File: src/rtl/event_slot_encoder.sv
// event_slot_encoder: stamps each rising edge of event_in with the current slot count into a FWFT FIFO
// Ports:
//   clk        - sole clock, rising edge
//   rst        - synchronous active-high reset
//   enable     - advances the slot counter and allows event capture
//   event_in   - event line, rising edges are captured
//   slot       - current slot counter value (registered)
//   code_out   - slot code at the FIFO head, valid while code_valid=1
//   code_valid - FIFO not empty
//   code_ready - consumer accept, pops the head when code_valid=1
//   overflow   - sticky, a capture was dropped on a full FIFO
//   fill       - FIFO occupancy 0..DEPTH
module event_slot_encoder #(
    parameter int WIDTH = 4,
    parameter int DEPTH = 4
) (
    input  logic                     clk,
    input  logic                     rst,
    input  logic                     enable,
    input  logic                     event_in,
    output logic [WIDTH-1:0]         slot,
    output logic [WIDTH-1:0]         code_out,
    output logic                     code_valid,
    input  logic                     code_ready,
    output logic                     overflow,
    output logic [$clog2(DEPTH):0]   fill
);
    localparam int AW = $clog2(DEPTH);
    logic [WIDTH-1:0] slot_q, slot_d;
    logic             event_q;
    logic [WIDTH-1:0] mem_q [DEPTH];
    logic [AW-1:0]    wr_q, rd_q;
    logic [AW:0]      fill_q, fill_d;
    logic             ovf_q;
    logic             push_req, full, pop, push;
    always_comb begin
        push_req = event_in & ~event_q & enable;
        full     = fill_q == (AW+1)'(DEPTH);
        pop      = (fill_q != '0) & code_ready;
        // a pop frees the slot at the same edge, so a full FIFO still accepts the push
        push     = push_req & (~full | pop);
        slot_d   = enable ? slot_q + WIDTH'(1) : slot_q;
        fill_d   = fill_q + (AW+1)'(push) - (AW+1)'(pop);
    end
    always_ff @(posedge clk) begin
        if (rst) begin
            slot_q  <= '0;
            event_q <= 1'b0;
            wr_q    <= '0;
            rd_q    <= '0;
            fill_q  <= '0;
            ovf_q   <= 1'b0;
        end else begin
            slot_q  <= slot_d;
            event_q <= event_in;
            fill_q  <= fill_d;
            // the stored code is the slot value before this edge's increment
            if (push) begin
                mem_q[wr_q] <= slot_q;
                wr_q        <= wr_q + AW'(1);
            end
            if (pop) rd_q <= rd_q + AW'(1);
            if (push_req & full & ~pop) ovf_q <= 1'b1;
        end
    end
    assign slot       = slot_q;
    assign code_out   = mem_q[rd_q];
    assign code_valid = fill_q != '0;
    assign overflow   = ovf_q;
    assign fill       = fill_q;
endmodule

File: config.mk
export PLATFORM = ihp-sg13g2
export DESIGN_NAME = event_slot_encoder
export DESIGN_NICKNAME = d
export VERILOG_FILES = /design/src/rtl/event_slot_encoder.sv
export SDC_FILE = /design/constraint.sdc
export NUM_CORES = 1
export LEC_CHECK = 0
export BUFFER_PORTS_ARGS = -buffer_cell sg13g2_buf_2
export CAP_MARGIN = 20
export CORE_AREA = 18 18 101 88
export CTS_CLUSTER_DIAMETER = 80
export DETAILED_ROUTE_END_ITERATION = 8
export DIE_AREA = 0 0 119 106
export GPL_TIMING_DRIVEN = 0
export PLACE_DENSITY = 0.73
export SYNTH_ARGS = -nofsm -noshare
export SYNTH_HDL_FRONTEND = slang
export SYNTH_SLANG_ARGS = --single-unit
File: constraint.sdc
create_clock -name clk -period 1.03 [get_ports clk]
set_input_delay 0.0515 -clock clk [delete_from_list [all_inputs] [get_ports clk]]
set_output_delay 0.0515 -clock clk [all_outputs]
set_load 0.02 [all_outputs]
======== After elaboration in Yosys (flattened, before gate mapping) ========
Memories as Yosys holds them, arrays and structs flattened. A register that Yosys moved wholly into a read port is not among the register bits.
Cells that the tools add are included.
word-level totals
  register bits after elaboration ......... 13
  bits in latches ......................... 0
  memory bits (writable) .................. 16
  ROM bits ................................ 0
  input port bits ......................... 5
  output and inout bits ................... 13
  word-level logic and storage cells ...... 29
  memories kept ........................... 1
cells by class
  $add $sub $neg .......................... 5
  multiply operators ...................... 0
  divide/modulo/power cells ............... 0
  order comparisons ....................... 0
  eq/ne operators ......................... 1
  shift-type cells ........................ 0
  mux-type cells .......................... 5
  bitwise operators ....................... 10
  reductions and logical operators ........ 1
memories
  name   depth  bits a word  rd ports  clocked after memory_dff  wr ports  line  source
  mem_q  4      4            1         1                         1         31    logic [WIDTH-1:0] mem_q [DEPTH];
operators with widths
  operator             number
  $and 1x1->1          6
  $add 2x1->2 const B  2
  $add 4x1->4 const B  1
  $mux 2               2
  $add 3x1->3          1
  $eq 3x3->1 const B   1
  $mux 1               3
  $not 1->1            3
  $reduce_bool 3->1    1
  $sub 3x1->3          1
  $or 1x1->1           1

======== Longest topological paths before layout ========
Gate-level depths: netlist of run 1.
  depth after elaboration ................. 7
  depth in mapped cells ................... 6
  depth with buffers taken out ............ 4

======== Worst setup path before layout of run 1 ========
No wires, ideal clock.
  path type ............................... register to register
  start ................................... register fill_q[2], in the netlist fill[2]
  end ..................................... memory mem_q[2][0]
  setup time .............................. 0.123 ns
  data arrival time ....................... 0.924 ns
  data required time ...................... 0.907 ns
  setup slack ............................. -0.017 ns
  stages on the path, launching flop included .. 5
  buffers on the path ..................... 0
  clock period less this slack ............ 1.047 ns
  cell sequence ........................... dfrbpq_1 > nor2b_1 > a21o_2 > nor4_2 > mux2_1
on the way
  cells in the longest elaborated chain, start to end .. 7
  elaborated cells on any way between the ends .. 9
  classes of those cells .................. eq/ne (1); mux (3); bitwise (4); reduce/logical (1)
ends and longest elaborated chain
  element                                          line    source
  start: declaration                               33      logic [AW:0] fill_q, fill_d;
  start signal: assignment                         56      fill_q <= fill_d;
  $reduce_bool 3->1 or $eq 3x3->1 (tied branches)  39, 38
  $and 1x1->1 or $not 1->1 (tied branches)         39, 41
  $or 1x1->1 (*)                                   41      push = push_req & (~full | pop);
  $and 1x1->1 (*)                                  41
  $mux 1 (*)                                       58      if (push) begin
  $mux 1 (*)                                       46      if (rst) begin
  $mux 1 (not written as such) (*)                 59      mem_q[wr_q] <= slot_q;
  end: declaration                                 31
Mark *: on every way between the ends. The rest lies on a longest branch, timed or not.

======== Worst setup path after layout of run 1 ========
  start ................................... register event_q
  end ..................................... register fill_q[1], in the netlist fill[1]
on the way
  cells in the longest elaborated chain, start to end .. 6
ends and longest elaborated chain
  element                    line  source
  start: declaration         30    logic event_q;
  start signal: assignment   55    event_q <= event_in;
  $not 1->1                  37    push_req = event_in & ~event_q & enable;
  $and 1x1->1 (2 in series)  37
  $and 1x1->1                41
  $add 3x1->3                43    fill_d = fill_q + (AW+1)'(push) - (AW+1)'(pop);
  $sub 3x1->3                43
No other way between the ends.
A chain may end at the register's enable or synchronous reset.

==> flow_summary.json, run 1 <==
{
  "cp-end-kind": "register",
  "htree_levels": 3,
  "cp_max_fo": 7,
  "switching_power_mw": 0.414,
  "crit_chain": "nand3b_1, buf_1, buf_2, buf_8, or3_1, a21o_1, a21oi_2",
  "arrival_ps": 1130,
  "p_per_area_nw_per_um2": 750,
  "setup_ws_ps": -7.40,
  "syn_inst": 120,
  "drv_cap": 0,
  "skew_ps": 4.99,
  "p_comb_frac": 0.076,
  "drv_slew": 0,
  "r2r_start": "event_q",
  "hold_viol": 0,
  "setup_tns_ps": -10.2,
  "post-route-drc-count": 0,
  "gr-usage-all-layers": 0.0534,
  "leakagePower_nw": 153,
  "fill_cells": 290,
  "clk_latency_ps": 220,
  "hp-class": "primary input to register",
  "setup.worst_path.class": "register to register",
  "std_cell_rows": 18,
  "period_share": 1.01,
  "seq_power_share": 0.662,
  "syn2layout_area_growth_pct": 29.6,
  "reg2reg_depth": 7,
  "grt_max_degree": 9,
  "dr_total_vias": 1048,
  "syn_avg_cell_area_um2": 22.3,
  "vdd_drop_max_mv": 3.48,
  "drt_iter0_markers": 64,
  "tritoncts": "built",
  "cts-root-buf": "buf_4",
  "num-nets-final": 201,
  "clock_power_share": 0.262,
  "fp.dieW_um": 119,
  "drt-total-wl_um": 4590,
  "r2r-end": "fill[1]",
  "die_area_um2": 12600,
  "place.gp.congestion": 0.455,
  "yosysWarnings": 1,
  "io_buffer_count": 15,
  "nWellTaps": 0,
  "grt_pass1_vias": 1100,
  "drive_gt1_frac": 0.214,
  "synth_seq_cells": 31,
  "slowest_stage": "dfrbpq_1",
  "antenna_found_initial": 0,
  "place_hpwl_um": 3120,
  "cts_buffers": 9,
  "post-route-min-period_ps": 1040,
  "seqCellArea_um2": 1520,
  "clk_pin_slew_ps": 40,
  "n_antenna_cell": 0,
  "p_total_mw": 2.60,
  "core_area_um2": 5620,
  "rsz0062_at_grt": "yes",
  "yosysUniqueCellTypes": 26,
  "multi_input_area_um2": 1050,
  "setup_viol": 2,
  "max_freq_mhz": 964,
  "synth_area_um2": 2670,
  "grt-ovfl-total": 0,
  "min_path_cells": 3,
  "start_kind": "register",
  "hold_end": "slot[0]",
  "drv_fanout": 0,
  "internal_power_mw": 2.18,
  "ioPinCount": 18,
  "tightest_slew_ps": 208,
  "cts.sinks": 31,
  "netSwitchingFraction": 0.159,
  "die_h_um": 106,
  "wire_per_inst_um": 22.9,
  "grt_pass1_wl_um": 7080,
  "failed_checks": "negative setup slack",
  "clockBufferDepth": 2,
  "drt_first_pass_iters": 3,
  "synth.yosys.seq_area_share": 0.568,
  "outcome": "finished, violations left",
  "slowest_delay_ps": 170,
  "ant_nets": 0,
  "initial_core_util": 0.476,
  "maxSlewHeadroom": 0.917,
  "hold_start": "enable",
  "r2r_slack_ps": -7,
  "vias_per_cell": 5.21,
  "worstPathRequired_ps": 1120,
  "hold_ws_ps": 78.3
}
-- cell families (layout without fill, tap and decap cells) --
group                  count (synthesis)  count (layout)  synth area share
other                                  1              31           0.00272
multiplexers                          20              20             0.166
AND/OR/NAND/NOR                       41              41             0.153
buffers and inverters                 13              64            0.0428
AO/OA/AOI/OAI                          6               6            0.0238
flip-flops                            31              31             0.568
XOR/XNOR                               8               8            0.0434
-- cell usage after synthesis --
cell,n,share of area
dfrbpq_1,31,0.57
mux2_1,16,0.11
nand3b_1,1,0.0048
mux4_1,4,0.057
nor4_1,1,0.0041
nand4_1,3,0.012
tiehi,1,0.0027
nand3_1,7,0.024
buf_8,1,0.0088
xnor2_1,3,0.016
nor2_1,10,0.027
nor3_1,3,0.010
a21oi_1,2,0.0068
xor2_1,5,0.027
and3_1,1,0.0048
nor2b_1,4,0.014
nor4_2,2,0.016
a21o_2,1,0.0054
o21ai_1,2,0.0068
inv_1,6,0.012
a21o_1,1,0.0048
or4_1,3,0.016
nand2_1,4,0.011
buf_1,4,0.011
or3_1,2,0.0095
buf_4,2,0.011
-- critical path: cells and delay by family (launching register included) --
kind	cells	cell delay, ps
flops	1	170
buf+inv	3	260
simple gates	2	290
compound gates	2	190
-- power groups by stage --
stage | registers [mW] | clock network, mW | logic (mW)
final | 1.72 | 0.680 | 0.198
after global routing | 1.72 | 0.761 | 0.215
after CTS | 1.72 | 0.701 | 0.188
after detailed placement | 1.73 | 0 | 0.176
after global placement | 1.74 | 0 | 0.159
after floorplan | 1.74 | 0 | 0.118
-- metrics by stage --
stage | area (um^2) | setup slack, ps | util | std cells
finish | 3460 | -7.40 | 0.617 | 201
global route | 3460 | -56.8 | 0.617 | 201
CTS | 3390 | -21.7 | 0.603 | 195
detailed placement | 3080 | -298 | 0.547 | 171
global placement | 3030 | -146 | 0.540 | 165
floorplan | 2900 | -9.29 | - | 150
-- cell type report --
class / instances / area share
sequential: 31 / 0.440
multi-input combinational: 75 / 0.304
timing repair buffer: 36 / 0.108
tie: 31 / 0.0650
clock buffer: 15 / 0.0503
buffer: 6 / 0.0220
inverter: 6 / 0.00943
clock inverter: 1 / 0.00157
-- repair_timing --
| action | CTS | global route |
|---|---|---|
| pin swaps | 3 | 5 |
| setup buffers | 6 | 7 |
| resized for setup | 5 | 7 |
| hold endpoints to repair | 2 | 0 |
| endpoints found under the setup margin | 19 | 27 |
| hold buffers | 2 | 0 |
-- metal layers --
metal / global-route usage / routed length [um]
Metal5: 0 / 0
Metal4: 0 / 32
Metal2: 0.140 / 2570
Metal3: 0.0821 / 2000
-- worst max path at each step --
stage	depth (start not counted)	from	endpoint	slack, ps
6_report	7	event_q	fill[1]	-7
5_1_grt	5	event_q	mem_q[2][2]	-60
4_1_cts	5	event_q	mem_q[3][3]	-20
3_5_place_dp	5	fill[0]	mem_q[2][2]	-300
3_3_place_gp	4	event_q	mem_q[2][1]	-150
2_1_floorplan	4	fill[2]	mem_q[2][0]	-9
-- layout by cell type, fill, tap and decap left out --
| cell | count |
|---|---|
| nor2_2 | 1 |
| buf_1 | 22 |
| nor4_1 | 1 |
| nand3_1 | 7 |
| nor2b_1 | 3 |
| a21o_2 | 1 |
| buf_2 | 17 |
| inv_1 | 7 |
| xnor2_1 | 3 |
| or4_1 | 3 |
| nand4_1 | 3 |
| buf_8 | 5 |
| tiehi | 31 |
| nand3b_1 | 1 |
| a21oi_1 | 1 |
| nor3_1 | 2 |
| nor3_2 | 1 |
| dfrbpq_1 | 28 |
| nor2b_2 | 1 |
| nor2_1 | 9 |
| or3_1 | 2 |
| xor2_1 | 5 |
| o21ai_1 | 2 |
| a21oi_2 | 1 |
| mux2_1 | 16 |
| mux4_1 | 4 |
| nand2_1 | 4 |
| dfrbpq_2 | 3 |
| and3_1 | 1 |
| nor4_2 | 2 |
| dlygate4sd3_1 | 2 |
| buf_4 | 11 |
| a21o_1 | 1 |
-- registers in the layout, summed over array words and instances (netlist names), named ones only --
| signal | count |
|---|---|
| wr_q | 2 |
| slot | 4 |
| mem_q | 16 |
| overflow | 1 |
| fill | 3 |
| event_q | 1 |
| rd_q | 2 |
Power figures use the tool's default switching activity.
==> run 2: changes to the inputs <==
==> config.mk (replaced) <==
export PLATFORM = ihp-sg13g2
export DESIGN_NAME = event_slot_encoder
export DESIGN_NICKNAME = d
export VERILOG_FILES = /design/src/rtl/event_slot_encoder.sv
export SDC_FILE = /design/constraint.sdc
export NUM_CORES = 1
export LEC_CHECK = 0
export ABC_AREA = 1
export BUFFER_PORTS_ARGS = -buffer_cell sg13g2_buf_2
export CAP_MARGIN = 20
export CORE_AREA = 18 18 100 87
export CTS_BUF_LIST = sg13g2_buf_2
export CTS_CLUSTER_DIAMETER = 80
export DETAILED_ROUTE_END_ITERATION = 8
export DIE_AREA = 0 0 118 105
export GPL_TIMING_DRIVEN = 0
export MAX_ROUTING_LAYER = Metal4
export PLACE_DENSITY = 0.74
export SYNTH_ARGS = -nofsm -noshare
export SYNTH_HDL_FRONTEND = slang
export SYNTH_SLANG_ARGS = --single-unit
==> run 2 against run 1 <==
The run still ends with negative setup slack unresolved. First-iteration DRC count down 28%. Global-route usage up 2.2 points. Hold slack worse by 25 ps. Count of clock-buffer cells in the layout unchanged. Combinational power rose to 4.5 times the previous value. Synthesized area down 2.2%. Utilization up 2.5 points. Register-to-register slack worse by 20 ps. Cell area up 2.9%.
==> flow_summary.json, run 2 <==
{
  "outcome": "finished, violations left",
  "failed_checks": "negative setup slack",
  "synth.yosys.seq_area_share": 0.581,
  "period_share": 1.03,
  "crit_chain": "nor2_2, nand2_2, buf_1, nand3_1, buf_2, nor3_2, buf_8, nor2_1, a21oi_1",
  "fp.dieW_um": 118,
  "ioPinCount": 18,
  "core_area_um2": 5550,
  "post-route-min-period_ps": 1060,
  "wire_per_inst_um": 18.5,
  "fin_cells": 246,
  "setup_ws_ps": -27.0,
  "yosys.area.top_type": "dfrbpq_1",
  "n_antenna_cell": 0,
  "hp-class": "primary input to register",
  "design_area_um2": 3560,
  "r2r-end": "mem_q[3][3]",
  "regMostFlops": "mem_q",
  "layout.cells.most_common_list": "buf_2, tiehi, dfrbpq_1",
  "placed_cells": 210,
  "drive_gt1_frac": 0.370,
  "min_path_cells": 4,
  "ant_nets": 0,
  "maxSlewHeadroom": 0.935,
  "grt-ovfl-total": 0,
  "dr_total_vias": 1230,
  "die_h_um": 105,
  "hold_end": "slot[0]",
  "setup_tns_ps": -212,
  "place_hpwl_um": 3070,
  "tightest_slew_ps": 162,
  "hold_ws_ps": 52.9,
  "clk_latency_ps": 250,
  "synth_seq_cells": 31,
  "place.gp.congestion": 0.548,
  "start_kind": "register",
  "hold_start": "enable",
  "grt_pass1_vias": 1195,
  "arrival_ps": 1190,
  "netlist.area_leader.share": 0.581,
  "largest_reg_flops": 16,
  "cts-root-buf": "buf_2",
  "p_per_area_nw_per_um2": 999,
  "reg2reg_depth": 9,
  "drv_fanout": 0,
  "tritoncts": "built",
  "synth_most_common_cell": "dfrbpq_1",
  "worstPathRequired_ps": 1160,
  "synth_flop_cell": "dfrbpq_1",
  "yosysUniqueCellTypes": 19,
  "clk_pin_slew_ps": 60,
  "setup_viol": 14,
  "syn2layout_area_growth_pct": 36.4,
  "max_freq_mhz": 946,
  "gr-usage-all-layers": 0.0753,
  "grt_max_degree": 9,
  "antenna_found_initial": 0,
  "cp_max_fo": 8,
  "worst-path-buf-inv": 3,
  "initial_core_util": 0.471,
  "synth_area_um2": 2610,
  "drt_iter0_markers": 46,
  "fill_cells": 287,
  "synth_commonest_cells": "dfrbpq_1, a21oi_1, nor2_1, nand2_1, inv_1",
  "path_depth": 9,
  "netlist_top_cells_area": "dfrbpq_1, a21oi_1, nor2_1",
  "cts.sinks": 31,
  "placed_cell_area_um2": 3000,
  "cp-end-kind": "register",
  "p_total_mw": 3.56,
  "die_area_um2": 12400,
  "std_cell_rows": 18,
  "setup.worst_path.class": "register to register",
  "post-route-drc-count": 0,
  "cp_top_family": "simple AND/OR/NAND/NOR gates",
  "slowest_stage": "dfrbpq_2",
  "leakagePower_nw": 144,
  "seqCellArea_um2": 1530,
  "htree_levels": 3,
  "drt_first_pass_iters": 4,
  "drv_cap": 0,
  "slowest_delay_ps": 210,
  "r2r_start": "fill[0]",
  "num-nets-final": 246,
  "vias_per_cell": 5.00,
  "syn_inst": 162,
  "drv_slew": 0,
  "grt_pass1_wl_um": 7010,
  "final_common_cell": "buf_2",
  "vdd_drop_max_mv": 9.38,
  "drt-total-wl_um": 4550,
  "skew_ps": 12.2,
  "multi_input_area_um2": 1120,
  "nWellTaps": 0,
  "syn_avg_cell_area_um2": 16.1,
  "cts_buffers": 9,
  "rsz0062_at_grt": "yes",
  "io_buffer_count": 16,
  "clockBufferDepth": 2,
  "yosysWarnings": 1,
  "hold_viol": 0,
  "r2r_slack_ps": -30
}
-- run 2: changes by cell type after synthesis, sizes merged, moves of 8 or more --
cell	change
a21oi	+28
nor2	+19
nand2	+17
mux2	-16
inv	+12
nor3	+8
-- run 2: kinds of logic (layout without fill, tap and decap cells) --
group / count (synthesis) / count (layout) / synth area share
simple gates: 69 / 69 / 0.220
compound gates: 39 / 39 / 0.138
flops: 31 / 31 / 0.581
buf+inv: 20 / 74 / 0.0465
xor+xnor: 2 / 2 / 0.0111
other cells: 1 / 31 / 0.00278
-- run 2: stage by stage --
stage               setup slack (ps)   util
floorplan                      0.290      -
global placement               -88.4  0.538
detailed placement              -194  0.540
CTS                            -13.0  0.601
global route                    -112  0.642
finish                         -27.0  0.642
-- run 2: metal layers --
metal | global-route usage | wire, um | vias up | share of wire
Metal3 | 0.0737 | 1750 | 27 | 0.38
Metal1 | - | - | 689 | -
Metal2 | 0.153 | 2630 | 514 | 0.58
Metal4 | 0 | 171 | 0 | 0.038
Metal5 | - | 0 | - | 0
-- run 2: layout make-up --
| type | count | area share |
|---|---|---|
| tie | 31 | 0.0631 |
| inverter | 18 | 0.0300 |
| clock buffer | 15 | 0.0382 |
| clock inverter | 1 | 0.00153 |
| timing repair buffer | 39 | 0.119 |
| sequential | 31 | 0.428 |
| buffer | 1 | 0.00407 |
| multi-input combinational | 110 | 0.316 |
-- run 2: timing repair --
item	in CTS	in global routing
pin swaps	5	9
setup endpoints to repair	21	22
gates resized for setup	9	36
hold buffers	3	0
setup buffers	7	11
hold endpoints to repair	3	0
-- run 2: how the worst max path moves through the flow --
stage | end | startpoint
2_1_floorplan | fill[2] | fill[1]
5_1_grt | mem_q[3][3] | fill[2]
3_3_place_gp | mem_q[0][1] | enable
6_report | mem_q[3][3] | fill[0]
3_5_place_dp | mem_q[2][1] | rst
4_1_cts | fill[2] | event_q
-- run 2: tightest hold or removal path, delay by kind of cell --
family / cells / cell delay [ps]
AND/OR/NAND/NOR: 2 / 90
buffers and inverters: 2 / 120
-- run 2: power breakdown --
part	switching [mW]	internal, mW
sequential	0.122	1.97
clock	0.291	0.284
combinational	0.490	0.404
==> run 3: changes to the inputs <==
--- a/config.mk
+++ b/config.mk
@@ -8,14 +8,15 @@
 export ABC_AREA = 1
 export BUFFER_PORTS_ARGS = -buffer_cell sg13g2_buf_2
 export CAP_MARGIN = 20
-export CORE_AREA = 18 18 100 87
+export CORE_AREA = 18 18 98 85
 export CTS_BUF_LIST = sg13g2_buf_2
 export CTS_CLUSTER_DIAMETER = 80
 export DETAILED_ROUTE_END_ITERATION = 8
-export DIE_AREA = 0 0 118 105
+export DIE_AREA = 0 0 116 103
 export GPL_TIMING_DRIVEN = 0
 export MAX_ROUTING_LAYER = Metal4
-export PLACE_DENSITY = 0.74
+export PLACE_DENSITY = 0.77
+export SKIP_LAST_GASP = 1
 export SYNTH_ARGS = -nofsm -noshare
 export SYNTH_HDL_FRONTEND = slang
 export SYNTH_SLANG_ARGS = --single-unit
==> run 3 against run 2 <==
The flow still finishes with violations (negative setup slack). Count of clock-buffer cells in the layout is the same. Setup slack got worse by 9.0 ps. Sequential share of layout area grew 0.40 points. Cell count fell by 0.41%. Non-clock buffer count down 1. Routed wire length rose by 17%. Highest routed layer unchanged.
==> flow_summary.json, run 3 (synthesis gave the netlist of run 2 again) <==
{
  "slowest_stage": "dfrbpq_2",
  "skew_ps": 16.1,
  "tritoncts": "built",
  "drv_slew": 0,
  "grt-ovfl-total": 0,
  "top_usage_layer": "Metal2",
  "failed_checks": "negative setup slack",
  "metal2_usage": 0.172,
  "p_total_mw": 3.61,
  "grt_pass1_wl_um": 8040,
  "antenna_found_initial": 0,
  "cts.sinks": 31,
  "setup_viol": 9,
  "regMostFlops": "mem_q",
  "post-route-drc-count": 0,
  "netSwitchingFraction": 0.262,
  "tightest_slew_ps": 171,
  "placed_cell_area_um2": 3000,
  "place_hpwl_um": 3370,
  "io_buffer_count": 16,
  "worst-path-buf-inv": 3,
  "utilization": 0.690,
  "n_antenna_cell": 0,
  "drive_gt1_frac": 0.355,
  "fp.dieW_um": 116,
  "p_per_area_nw_per_um2": 1020,
  "clk_latency_ps": 240,
  "fin_cells": 245,
  "ioPinCount": 18,
  "grt.metal4_usage": 0.00241,
  "outcome": "finished, violations left",
  "arrival_ps": 1180,
  "grt_pass1_vias": 1291,
  "cp_top_family": "simple AND/OR/NAND/NOR gates",
  "core_area_um2": 5120,
  "p_comb_frac": 0.261,
  "vdd_drop_max_mv": 9.84,
  "crit_chain": "inv_2, nor2_2, nand2_2, nand3_1, buf_4, nor3_2, buf_8, nor2_1, a21oi_1",
  "ant_nets": 0,
  "clock_power_share": 0.157,
  "max_freq_mhz": 938,
  "internal_power_mw": 2.66,
  "dr_total_vias": 1378,
  "drv_cap": 0,
  "period_share": 1.03,
  "drt_iter0_markers": 134,
  "std_cell_rows": 17,
  "drt-total-wl_um": 5320,
  "setup.worst_path.class": "register to register",
  "gr-usage-all-layers": 0.0870,
  "cp_max_fo": 8,
  "post-route-min-period_ps": 1070,
  "layout.cells.most_common_list": "tiehi, buf_2, dfrbpq_1",
  "wire_per_inst_um": 21.7,
  "die_h_um": 103,
  "clk_pin_slew_ps": 60,
  "die_area_um2": 11900,
  "rsz0062_at_grt": "yes",
  "worstPathRequired_ps": 1140,
  "initial_core_util": 0.510,
  "switching_power_mw": 0.945,
  "grt_max_degree": 9,
  "num-nets-final": 245,
  "clockBufferDepth": 2,
  "drv_fanout": 0,
  "placed_cells": 210,
  "hold_viol": 0,
  "slowest_delay_ps": 210,
  "seq_power_share": 0.582,
  "hp-class": "primary input to register",
  "largest_reg_flops": 16,
  "syn2layout_area_growth_pct": 35.3,
  "dp_slack_ps": -191,
  "cts-root-buf": "buf_2",
  "gr-usage-metal3": 0.0863,
  "design_area_um2": 3530,
  "start_kind": "register",
  "place.gp.congestion": 0.579,
  "cts_buffers": 9,
  "htree_levels": 3,
  "leakagePower_nw": 121,
  "maxSlewHeadroom": 0.932,
  "drt_first_pass_iters": 4,
  "vias_per_cell": 5.62,
  "setup_ws_ps": -36.0,
  "cp-end-kind": "register",
  "nWellTaps": 0
}
run 3: layout make-up:
type | instances | area, um^2
clock buffers | 15 | 136
clock inverters | 1 | 5.44
plain buffers | 1 | 14.5
tie cells | 31 | 225
inverters | 18 | 109
multi-input cells | 110 | 1100
fillers | 242 | 1590
repair buffers | 38 | 412
flip-flops and latches | 31 | 1530
run 3: power by group through the flow:
stage	Clock, mW	Combinational [mW]	Sequential (mW)
final	0.567	0.941	2.10
after floorplan	0	0.471	2.10
after global placement	0	0.678	2.08
after CTS	0.577	0.779	2.07
after global routing	0.651	1.04	2.12
after detailed placement	0	0.728	2.09
run 3: layer usage:
metal,vias up,wire length (um)
Metal1,685,-
Metal2,619,2800
Metal3,74,2010
Metal4,0,514
Metal5,-,0
run 3: worst paths after layout:
| check | start | end | slack [ps] | cells after the start |
|---|---|---|---|---|
| worst max-delay path | fill[2] | mem_q[2][1] | -40 | 9 |
| worst max register to register | fill[2] | mem_q[2][1] | -40 | 9 |
| worst min-delay path | enable | slot[0] | 30 | 3 |
| worst min register to register | overflow | overflow | 300 | 2 |
run 3: tightest hold or removal path, stage by stage:
cell    delay (ps)
buf_2           80
nor2_1          60
nor3_1          40
run 3: timing repair:
action                     in CTS  in global routing
setup endpoints to repair      21                 22
pin swaps                       6                 16
setup buffers                   5                 13
hold endpoints to repair        2                  0
resized for setup               9                 32
hold buffers                    2                  0
run 3: through the flow:
step           setup TNS [ps]  hold slack [ps]
5_1_grt                 -1100             6.80
3_5_place_dp            -2360              191
3_3_place_gp             -835              220
4_1_cts                 -3.91             14.9
2_1_floorplan               0              141
6_report                 -167             27.3
